## config.mk

```make
export PLATFORM = asap7
export DESIGN_NAME = iir_cascade_ctrl
export DESIGN_NICKNAME = d
export VERILOG_FILES = /design/src/rtl/iir_pkg.sv /design/src/rtl/iir_coef_bank.sv /design/src/rtl/iir_cascade_ctrl.sv
export SDC_FILE = /design/constraint.sdc
export NUM_CORES = 1
export LEC_CHECK = 0
export ABC_AREA = 0
export BUFFER_PORTS_ARGS = -buffer_cell BUFx2_ASAP7_75t_R
export CAP_MARGIN = 20
export CORE_MARGIN = 1
export CORE_UTILIZATION = 34
export CORNER = WC
export CTS_CLUSTER_DIAMETER = 50
export CTS_CLUSTER_SIZE = 16
export DETAILED_ROUTE_END_ITERATION = 12
export PLACE_DENSITY = 0.54
export SLEW_MARGIN = 20
export SYNTH_ARGS = -nofsm -noshare
export SYNTH_HDL_FRONTEND = slang
export SYNTH_HIERARCHICAL = 1
export SYNTH_MINIMUM_KEEP_SIZE = 0
export SYNTH_SLANG_ARGS = --single-unit
```

## constraint.sdc

```tcl
# times in ps, capacitances in fF
create_clock -name clk -period 430 [get_ports clk]
set_input_delay 21.5 -clock clk [delete_from_list [all_inputs] [get_ports clk]]
set_output_delay 21.5 -clock clk [all_outputs]
set_load 3 [all_outputs]
```

## src/rtl/iir_pkg.sv

```systemverilog
// Shared constants and state encoding for the IIR cascade controller.
package iir_pkg;
  localparam int NCOEF = 5;
  localparam int C_B0  = 0;
  localparam int C_B1  = 1;
  localparam int C_B2  = 2;
  localparam int C_A1  = 3;
  localparam int C_A2  = 4;

  typedef enum logic [1:0] {
    IDLE = 2'd0,
    GAP  = 2'd1,
    CLR  = 2'd2
  } state_t;
endpackage

```

## src/rtl/iir_coef_bank.sv

```systemverilog
// Shadow/active coefficient banks: register-style shadow writes, whole-bank swap on strobe.
module iir_coef_bank
  import iir_pkg::*;
#(
  parameter int CASCADE_LEVEL = 2,
  parameter int CWIDTH        = 16,
  localparam int NK           = CASCADE_LEVEL * NCOEF,
  localparam int AW           = $clog2(NK)
) (
  input  logic                 clk,
  input  logic                 rstn,
  input  logic                 wr_en,
  input  logic [AW-1:0]        addr,
  input  logic [CWIDTH-1:0]    wdata,
  input  logic                 swap,
  output logic [NK*CWIDTH-1:0] coefs
);
  logic [NK-1:0][CWIDTH-1:0] shadow;
  logic [NK-1:0][CWIDTH-1:0] active;
  logic                      addr_ok;

  // addr space is a power of two, so indices past the last stage must be dropped
  assign addr_ok = (int'(addr) < NK);

  always_ff @(posedge clk or negedge rstn) begin
    if (!rstn) begin
      shadow <= '0;
      active <= '0;
    end else begin
      // swap reads the pre-edge shadow, so a write on the swap edge waits for the next commit
      if (swap) active <= shadow;
      for (int k = 0; k < NK; k++)
        if (wr_en && addr_ok && addr == AW'(k)) shadow[k] <= wdata;
    end
  end

  assign coefs = active;
endmodule

```

## src/rtl/iir_cascade_ctrl.sv

```systemverilog
// Front-end for iir_cascade: coefficient commit, sample metering, block enable.
// Define IIR_CLR_ON_COMMIT_EN to flush the cascade (block_en low 2 cycles) on every enabled commit.
module iir_cascade_ctrl
  import iir_pkg::*;
#(
  parameter int CASCADE_LEVEL = 2,
  parameter int DWIDTH        = 24,
  parameter int CWIDTH        = 16,
  parameter int SAMPLE_GAP    = 16
) (
  input  logic                                   clk,
  input  logic                                   rstn,
  input  logic                                   enable,
  input  logic                                   cfg_wr_en,
  input  logic [$clog2(CASCADE_LEVEL*NCOEF)-1:0] cfg_addr,
  input  logic [CWIDTH-1:0]                      cfg_wdata,
  input  logic                                   cfg_commit,
  output logic                                   cfg_busy,
  input  logic                                   s_vld,
  output logic                                   s_rdy,
  input  logic [DWIDTH-1:0]                      s_data,
  output logic                                   block_en,
  output logic [CASCADE_LEVEL*CWIDTH*NCOEF-1:0]  coefs,
  output logic                                   din_vld,
  output logic [DWIDTH-1:0]                      din
);
  localparam int CW = $clog2(SAMPLE_GAP + 1);

  state_t        state, state_n;
  logic [CW-1:0] cnt, cnt_n;
  logic          pend, pend_n;
  logic          swap, take, blk_n;

  iir_coef_bank #(
    .CASCADE_LEVEL (CASCADE_LEVEL),
    .CWIDTH        (CWIDTH)
  ) u_bank (
    .clk   (clk),
    .rstn  (rstn),
    .wr_en (cfg_wr_en),
    .addr  (cfg_addr),
    .wdata (cfg_wdata),
    .swap  (swap),
    .coefs (coefs)
  );

  assign s_rdy    = (state == IDLE) && enable && !pend;
  assign cfg_busy = pend;

  always_comb begin
    state_n = state;
    cnt_n   = cnt;
    pend_n  = pend;
    swap    = 1'b0;
    take    = 1'b0;
    case (state)
      IDLE: begin
        if (pend) begin
          swap   = 1'b1;
          pend_n = 1'b0;
`ifdef IIR_CLR_ON_COMMIT_EN
          if (enable) begin
            state_n = CLR;
            cnt_n   = CW'(1);
          end
`endif
        end else if (s_vld && s_rdy) begin
          take    = 1'b1;
          state_n = GAP;
          cnt_n   = CW'(SAMPLE_GAP - 1);
        end
      end
      GAP, CLR: begin
        if (cnt == '0) state_n = IDLE;
        else           cnt_n   = cnt - 1'b1;
      end
      default: state_n = IDLE;
    endcase
    // a commit already pending absorbs repeats, including one on the swap edge
    if (cfg_commit && !pend) pend_n = 1'b1;
    if (!enable) begin
      state_n = IDLE;
      cnt_n   = '0;
    end
  end

`ifdef IIR_CLR_ON_COMMIT_EN
  assign blk_n = enable && (state_n != CLR);
`else
  assign blk_n = enable;
`endif

  always_ff @(posedge clk or negedge rstn) begin
    if (!rstn) begin
      state    <= IDLE;
      cnt      <= '0;
      pend     <= 1'b0;
      din      <= '0;
      din_vld  <= 1'b0;
      block_en <= 1'b0;
    end else begin
      state    <= state_n;
      cnt      <= cnt_n;
      pend     <= pend_n;
      din_vld  <= take;
      block_en <= blk_n;
      if (take) din <= s_data;
    end
  end
endmodule

```

==> results.md, run 1 <==
* Outcome: finished clean
* Antenna diodes at 0
* Rows at 94
* Final net count at 2128
* Dominant synthesized flop cell: DFFASRHQNx1
* Die height at 27.63 um
* Reg2reg end: din[16]
* Mapped cell area at 223.3 um^2
* Final period util at 92.53%
* Core area at 649.6 um^2
* FMAX at 2.513 GHz
* MaxCap Viol Count at 0
* Reg2Reg Depth at 5
* Vias in the first global route at 13450
* Hold Path Class: input port to register
* Worst-Margin Slew at 181.4 ps
* Placed cell count at 2151
* CTS tree: done
* Iteration-0 DRC Markers at 287
* Worst IR Drop VDD at 4.006 mV
* Pre-Repair DR Iteration Count at 4
* Clk root buf: BUFx8
* Port Buffers at 237
* Post-DR wirelength/cell at 2.221 um
* Critical path class: register to register
* Finish-stage setup viols at 0
* Synth area leader: DFFASRHQNx1
* R2R Path Start: state[0]
* PD cells at 11300 nW/um^2
* Vias at 14690
* XOR/XNOR Fraction of Synth Area at 0.07181%
* Count leader, synth: DFFASRHQNx1
* Final Skew at 15.86 ps
* Detail-routed via count per cell at 6.345
* Type of origin of the critical path: register
* Fin crit period at 397.9 ps
* DRT M2 WL at 2.049 mm
* Detailed-route wire length at 5.142 mm
* Fin. Hold Viols at 0
* Syn avg cell area at 0.1618 um^2
* Adder-Cell Fraction of Synth Area at 0%
* Max_slew headroom at 43.30%
* Simple-gate share of the synthesized area at 15.23%
* R2R setup slack at 32 ps
* Congestion Overflow GR at 0
* Leakage power at 2493 nW
* Post-DP HPWL at 3.295 mm
* First-pass GRT wire length at 7.690 mm
* Residual DRC at 0
* Synthesized flop and latch total at 353
* Compound-Gate Fraction of Synth Area at 16.00%
* Share of cells above drive strength 1 at 36.84%
* Hold Crit Start: cfg_wdata[14]
* Clock Path Buffers at 3
* I/O pin count at 238
* Cell variety after synth at 33
* Synth area leaders: DFFASRHQNx1 (60%), OA21x2 (12%), NAND2x1 (10%)
* Fin cells at 2315
* Clock Sinks at 353
* Wire length on M3 at 2.495 mm
* Crit path arrival time at 502 ps
* Worst endpoint required time at 534 ps
* Hold Path End: u_bank/shadow[14]
* GRT Total Usage at 7.969%
* H-tree level count at 1
* Max Slew Vio Count at 0
* CTS Buf Count at 26
* Clock latency on the worst-skew pair at 139 ps
* Top cell type's share of synthesized area at 59.92%
* Post-CTS Repair Setup Buffers at 0
* Post-synth ARST share at 100.0%
* Synth top cells by count: DFFASRHQNx1 (353), OA21x2 (263), NAND2x1 (259), INVx1 (197), AO21x1 (67)
* CP endpoint kind: register
* Pin count of the biggest net entering global routing at 60
* Starting density of the core at 34.38%
* Yosys warns at 33
* Die area at 763.4 um^2
* Detail Route M4 WL at 412 um
* Fin Setup TNS at 0 ps
* Final Wtd Congestion at 0.5439
* Hold path cells at 4
* RSZ-0062 raised after global routing: false
* Die X at 27.63 um
* Post-synthesis cell count at 1380
* Area delta synth->final at 23.16%
* Antenna-violating nets left at 0
* CP Max Fanout at 25
* Seq/Total Area, Yosys at 59.92%
* Clock slew at reported path FFs at 21 ps
* Largest family of logic cells by synthesized area: compound AO/OA/AOI/OAI gates
-- metrics by stage --
| step | hold slack, ps | utilization [%] | instance area [um^2] | power (mW) | setup slack [ps] |
|---|---|---|---|---|---|
| 3_3_place_gp | 43.88 | 39.50 | 256.6 | 2.511 | 43.02 |
| 6_report | 6.851 | 42.34 | 275.1 | 3.108 | 32.13 |
| 3_5_place_dp | 44.49 | 39.50 | 256.6 | 2.517 | 40.82 |
| 5_1_grt | 0.9727 | 42.34 | 275.1 | 3.225 | 18.07 |
| 4_1_cts | 2.016 | 42.34 | 275.1 | 3.133 | 16.98 |
| 2_1_floorplan | -6.748 | - | 238.7 | 2.200 | 21.90 |
-- layout make-up --
class | count | area, um^2
Fill cell | 3270 | 374.6
Sequential cell | 353 | 133.8
Multi-Input combinational cell | 727 | 69.91
Timing Repair Buffer | 417 | 31.71
Tie cell | 353 | 15.44
Inverter | 200 | 8.821
Clock buffer | 28 | 8.296
Tap cell | 236 | 6.882
Clock inverter | 1 | 0.1895
-- power breakdown --
group          internal, mW  total, mW  switching [mW]  leakage (nW)
registers              1.12       1.24           0.121           940
logic                 0.585       1.28           0.691          1370
clock network         0.323      0.589           0.266           184
-- logic make-up (layout without fill, tap and decap cells) --
group | Yosys count | count (layout)
buf+inv | 298 | 646
compound gates | 357 | 357
flops | 353 | 353
other cells | 2 | 353
simple gates | 369 | 369
xor+xnor | 1 | 1
-- flip-flops by register name (all words and copies together), names as in the netlist --
register / flops
u_bank/coefs: 160
u_bank/shadow: 160
din_vld: 1
block_en: 1
cnt: 5
din: 24
cfg_busy: 1
state: 1
-- metal layers --
metal  up-vias  GRT usage, %  part of all wire, %
M1        5287             -                    -
M7           -             0                    0
M6           0             0                    0
M5           2         1.783                  3.6
M3         694         16.27                   49
M4         189         1.808                  8.0
M2        8516         19.17                   40
-- worst max-delay path by stage --
stage | startpoint | to | slack, ps | depth (start not counted)
2_1_floorplan | state[0] | u_bank/coefs[112] | 22 | 7
3_3_place_gp | state[0] | cnt[3] | 43 | 5
3_5_place_dp | state[0] | cnt[3] | 41 | 5
4_1_cts | state[0] | din[16] | 17 | 6
5_1_grt | state[0] | din[16] | 18 | 6
6_report | state[0] | din[16] | 32 | 5
-- worst max-delay path: stages (launching register included) --
cell,delay [ps]
DFFASRHQNx1,110
AND3x1,48
NAND2x2,28
BUFx2,85
OA21x2,58
BUFx2,26
-- what timing repair did --
action | 4_1_cts | 5_1_grt
endpoints found under the hold margin | 270 | 0
endpoints found under the setup margin | 0 | 1
hold buffers | 135 | 0
-- placed cells by master (no fill, tap or decap), drive strengths merged --
cell,synthesis,final
OR4,1,1
OA31,1,1
OR5,6,6
AND4,5,5
OA211,2,2
OR2,3,3
INV,200,201
NAND2,260,260
BUF,98,445
XOR2,1,1
TIEHI,2,353
NOR2,65,65
AOI21,2,2
OR3,1,1
AO21,86,86
DFFASRHQN,353,353
AND5,3,3
OA21,263,263
AND2,23,23
AOI211,1,1
AND3,2,2
AO32,1,1
OAI21,1,1
Power figures use the tool's default switching activity.
==> run 2, diff against run 1 <==
--- a/config.mk
+++ b/config.mk
@@ -5,7 +5,7 @@
 export SDC_FILE = /design/constraint.sdc
 export NUM_CORES = 1
 export LEC_CHECK = 0
-export ABC_AREA = 0
+export ABC_AREA = 1
 export BUFFER_PORTS_ARGS = -buffer_cell BUFx2_ASAP7_75t_R
 export CAP_MARGIN = 20
 export CORE_MARGIN = 1
@@ -14,7 +14,8 @@
 export CTS_CLUSTER_DIAMETER = 50
 export CTS_CLUSTER_SIZE = 16
 export DETAILED_ROUTE_END_ITERATION = 12
-export PLACE_DENSITY = 0.54
+export GPL_ROUTABILITY_DRIVEN = 1
+export PLACE_DENSITY = 0.53
 export SLEW_MARGIN = 20
 export SYNTH_ARGS = -nofsm -noshare
 export SYNTH_HDL_FRONTEND = slang
==> results.md, run 2 <==
* H-tree level count at 1 (unchanged)
* Vias at 16260 (was 14690)
* Outcome: finished clean (unchanged)
* Most common cell after layout, fill and taps aside: BUFx2 (unchanged)
* Crit path arrival time at 521 ps (was 502 ps)
* Synth area leaders: DFFASRHQNx1 (56%), OAI21x1 (17%), INVx1 (6.8%) (was DFFASRHQNx1 (60%), OA21x2 (12%), NAND2x1 (10%))
* CP bufs+invs at 3 (was 2)
* Area delta synth->final at 24.78% (was 23.16%)
* Antenna-violating nets left at 0 (unchanged)
* Worst IR Drop VDD at 5.516 mV (was 4.006 mV)
* Cell variety after synth at 24 (was 33)
* Fillers at 3584 (was 3270)
* Synth top cells by count: INVx1 (371), DFFASRHQNx1 (353), OAI21x1 (347), NOR2x1 (165), AO21x1 (162) (was DFFASRHQNx1 (353), OA21x2 (263), NAND2x1 (259), INVx1 (197), AO21x1 (67))
* Hold Path Class: input port to register (unchanged)
* CP endpoint kind: register (unchanged)
* Hold slack final at 6.517 ps (was 6.851 ps)
* Clock Sinks at 353 (unchanged)
* Pre-Repair DR Iteration Count at 4 (unchanged)
* Worst path most repeated cell: NAND2x2 (was BUFx2)
* Seq/Total Area, Yosys at 56.27% (was 59.92%)
* Core area at 691.6 um^2 (was 649.6 um^2)
* Leakage power at 2690 nW (was 2493 nW)
* Final Skew at 16.32 ps (was 15.86 ps)
* Final net count at 2376 (was 2128)
* Post-synth ARST share at 100.0% (unchanged)
* Type of origin of the critical path: register (unchanged)
* Post-DR wirelength/cell at 2.232 um (was 2.221 um)
* Rows at 97 (was 94)
* CTS Buf Count at 26 (unchanged)
* Critical path's largest stage delay at 110 ps (about the same)
* Residual DRC at 0 (unchanged)
* Die X at 28.45 um (was 27.63 um)
* Pre-CTS setup slack at 28.92 ps (was 40.82 ps)
* Pin count of the biggest net entering global routing at 64 (was 60)
* Worst endpoint required time at 531 ps (was 534 ps)
* Pwr Total at 3.218 mW (was 3.108 mW)
* Placed cell area at 276.8 um^2 (was 256.6 um^2)
* Post-DP HPWL at 4.016 mm (was 3.295 mm)
* Mapped cell area at 237.8 um^2 (was 223.3 um^2)
* Family with the most delay on the worst path: simple AND/OR/NAND/NOR gates (was buffers and inverters)
* GRT Total Usage at 8.530% (was 7.969%)
* Starting density of the core at 34.39% (was 34.38%)
* Die height at 28.45 um (was 27.63 um)
* Vias in the first global route at 14790 (was 13450)
* Fin. Hold Viols at 0 (unchanged)
* Clk root buf: BUFx8 (unchanged)
* Sequential cell area at 133.8 um^2 (unchanged)
* Critical path's slowest cell: DFFASRHQNx1 (unchanged)
* Multi-input gate area at 78.83 um^2 (was 69.91 um^2)
* Iteration-0 DRC Markers at 292 (was 287)
* Congestion Overflow GR at 0 (unchanged)
* CTS tree: done (unchanged)
* Finish-stage setup viols at 0 (unchanged)
* PD cells at 10840 nW/um^2 (was 11300 nW/um^2)
* Die area at 809.2 um^2 (was 763.4 um^2)
* Antenna diodes at 0 (unchanged)
* Max Slew Vio Count at 0 (unchanged)
* Post-synthesis cell count at 1568 (was 1380)
* Synth area leader: DFFASRHQNx1 (unchanged)
* Share of cells above drive strength 1 at 24.15% (was 36.84%)
* Clock latency on the worst-skew pair at 140 ps (was 139 ps)
* Final Wtd Congestion at 0.5451 (was 0.5439)
* Max_slew headroom at 12.33% (was 43.30%)
* FMAX at 2.384 GHz (was 2.513 GHz)
* Top cell type's share of synthesized area at 56.27% (was 59.92%)
* Fin Setup TNS at 0 ps (unchanged)
* Syn avg cell area at 0.1517 um^2 (was 0.1618 um^2)
* Cell area after layout at 296.7 um^2 (was 275.1 um^2)
* Final period util at 97.53% (was 92.53%)
* Yosys warns at 33 (unchanged)
* Final WS setup at 10.60 ps (was 32.13 ps)
* Worst-Margin Slew at 280.5 ps (was 181.4 ps)
* MaxCap Viol Count at 0 (unchanged)
* Commonest non-fill, non-tap cells in the layout: BUFx2 (410), INVx1 (369), DFFASRHQNx1 (353), TIEHIx1 (353), OAI21x1 (347) (was BUFx2 (382), DFFASRHQNx1 (353), TIEHIx1 (353), OA21x2 (263), NAND2x1 (259))
* RSZ-0062 raised after global routing: false (unchanged)
* Clock Path Buffers at 3 (unchanged)
* Clock slew at reported path FFs at 24 ps (was 21 ps)
* Critical path class: register to register (unchanged)
* Detailed-route wire length at 5.737 mm (was 5.142 mm)
* CP Max Fanout at 17 (was 25)
* First-pass GRT wire length at 8.644 mm (was 7.690 mm)
* Port Buffers at 237 (unchanged)
* Synthesized flop and latch total at 353 (unchanged)
* Detail-routed via count per cell at 6.326 (was 6.345)
* I/O pin count at 238 (unchanged)
* Count leader, synth: INVx1 (was DFFASRHQNx1)
* Fin crit period at 419.4 ps (was 397.9 ps)
* Dominant synthesized flop cell: DFFASRHQNx1 (unchanged)
* Worst-path cell chain: NAND2x2 -> INVx4 -> AND3x2 -> BUFx10 -> NAND2x2 -> BUFx2 -> OAI21x1 (was AND3x1 -> NAND2x2 -> BUFx2 -> OA21x2 -> BUFx2)
## run 2: changes by cell type after synthesis, moves of 7 or more
cell     delta
NAND2x1   -252
NOR2x1    +100
AND2x4     -19
BUFx2       -9
INVx1     +174
AO21x2     -18
NAND2x2    +44
INVx2       +7
AO21x1     +95
BUFx12f    -11
OA21x2    -263
OAI21x1   +346
## run 2: final timing paths
path | start | endpoint | slack (ps) | cells after the start
max reg2reg | state[0] | din[15] | 11 | 7
max | state[0] | din[15] | 11 | 7
max in group asynchronous | rstn | u_bank/shadow[62] | 344 | 5
min reg2reg | din[12] | din[12] | 81 | 1
min | cfg_wr_en | u_bank/shadow[143] | 7 | 6
min in group asynchronous | rstn | u_bank/coefs[22] | 9 | 5
## run 2: repair_timing
| action | CTS | global route |
|---|---|---|
| setup endpoints to repair | 0 | 17 |
| endpoints found under the hold margin | 304 | 10 |
| setup buffers | 0 | 2 |
| hold buffers | 147 | 3 |
## run 2: final cells by class
cell class / instances / area share (%)
Clock buffer: 28 / 2.796
Clock inverter: 1 / 0.06387
Inverter: 386 / 5.817
Multi-Input combinational cell: 746 / 26.57
Sequential cell: 353 / 45.09
Tap cell: 243 / 2.388
Tie cell: 353 / 5.203
Timing Repair Buffer: 460 / 12.07
## run 2: power breakdown
group / switching (mW) / leakage (nW) / total, mW / internal [mW]
combinational: 0.809 / 1740 / 1.36 / 0.551
clock: 0.270 / 184 / 0.593 / 0.323
sequential: 0.188 / 762 / 1.26 / 1.07
total: 1.27 / 2690 / 3.22 / 1.95
## run 2: logic make-up after synthesis
kind of cell              synth area share (%)
xor gates and xnor gates                0.1349
AOI/OAI and AO/OA                        23.41
DFF                                      56.27
other                                  0.03678
and+or+nand+nor                          9.601
buffers and inverters                    10.55
## run 2: layer usage
metal  track usage (%)  wire length [um]  vias up
M7                   0                 0        -
M6                   0                 0        0
M5               1.504               175        0
M4               1.795               441      177
M3               17.19              2767      807
M2               21.31              2353     9356
M1                   -                 -     5917
## run 2: stage by stage
stage                     utilization (%)  instances
after floorplan                         -       1919
after global placement              39.92       2381
after detailed placement            40.02       2387
after CTS                           42.81       2563
after global routing                42.91       2570
final                               42.91       2570
## run 2: worst reg2reg max path: stages, from the launching register on
cell         delay (ps)
DFFASRHQNx1         110
NAND2x2              29
INVx4                20
AND3x2               82
BUFx10               74
NAND2x2              20
BUFx2                32
OAI21x1              13
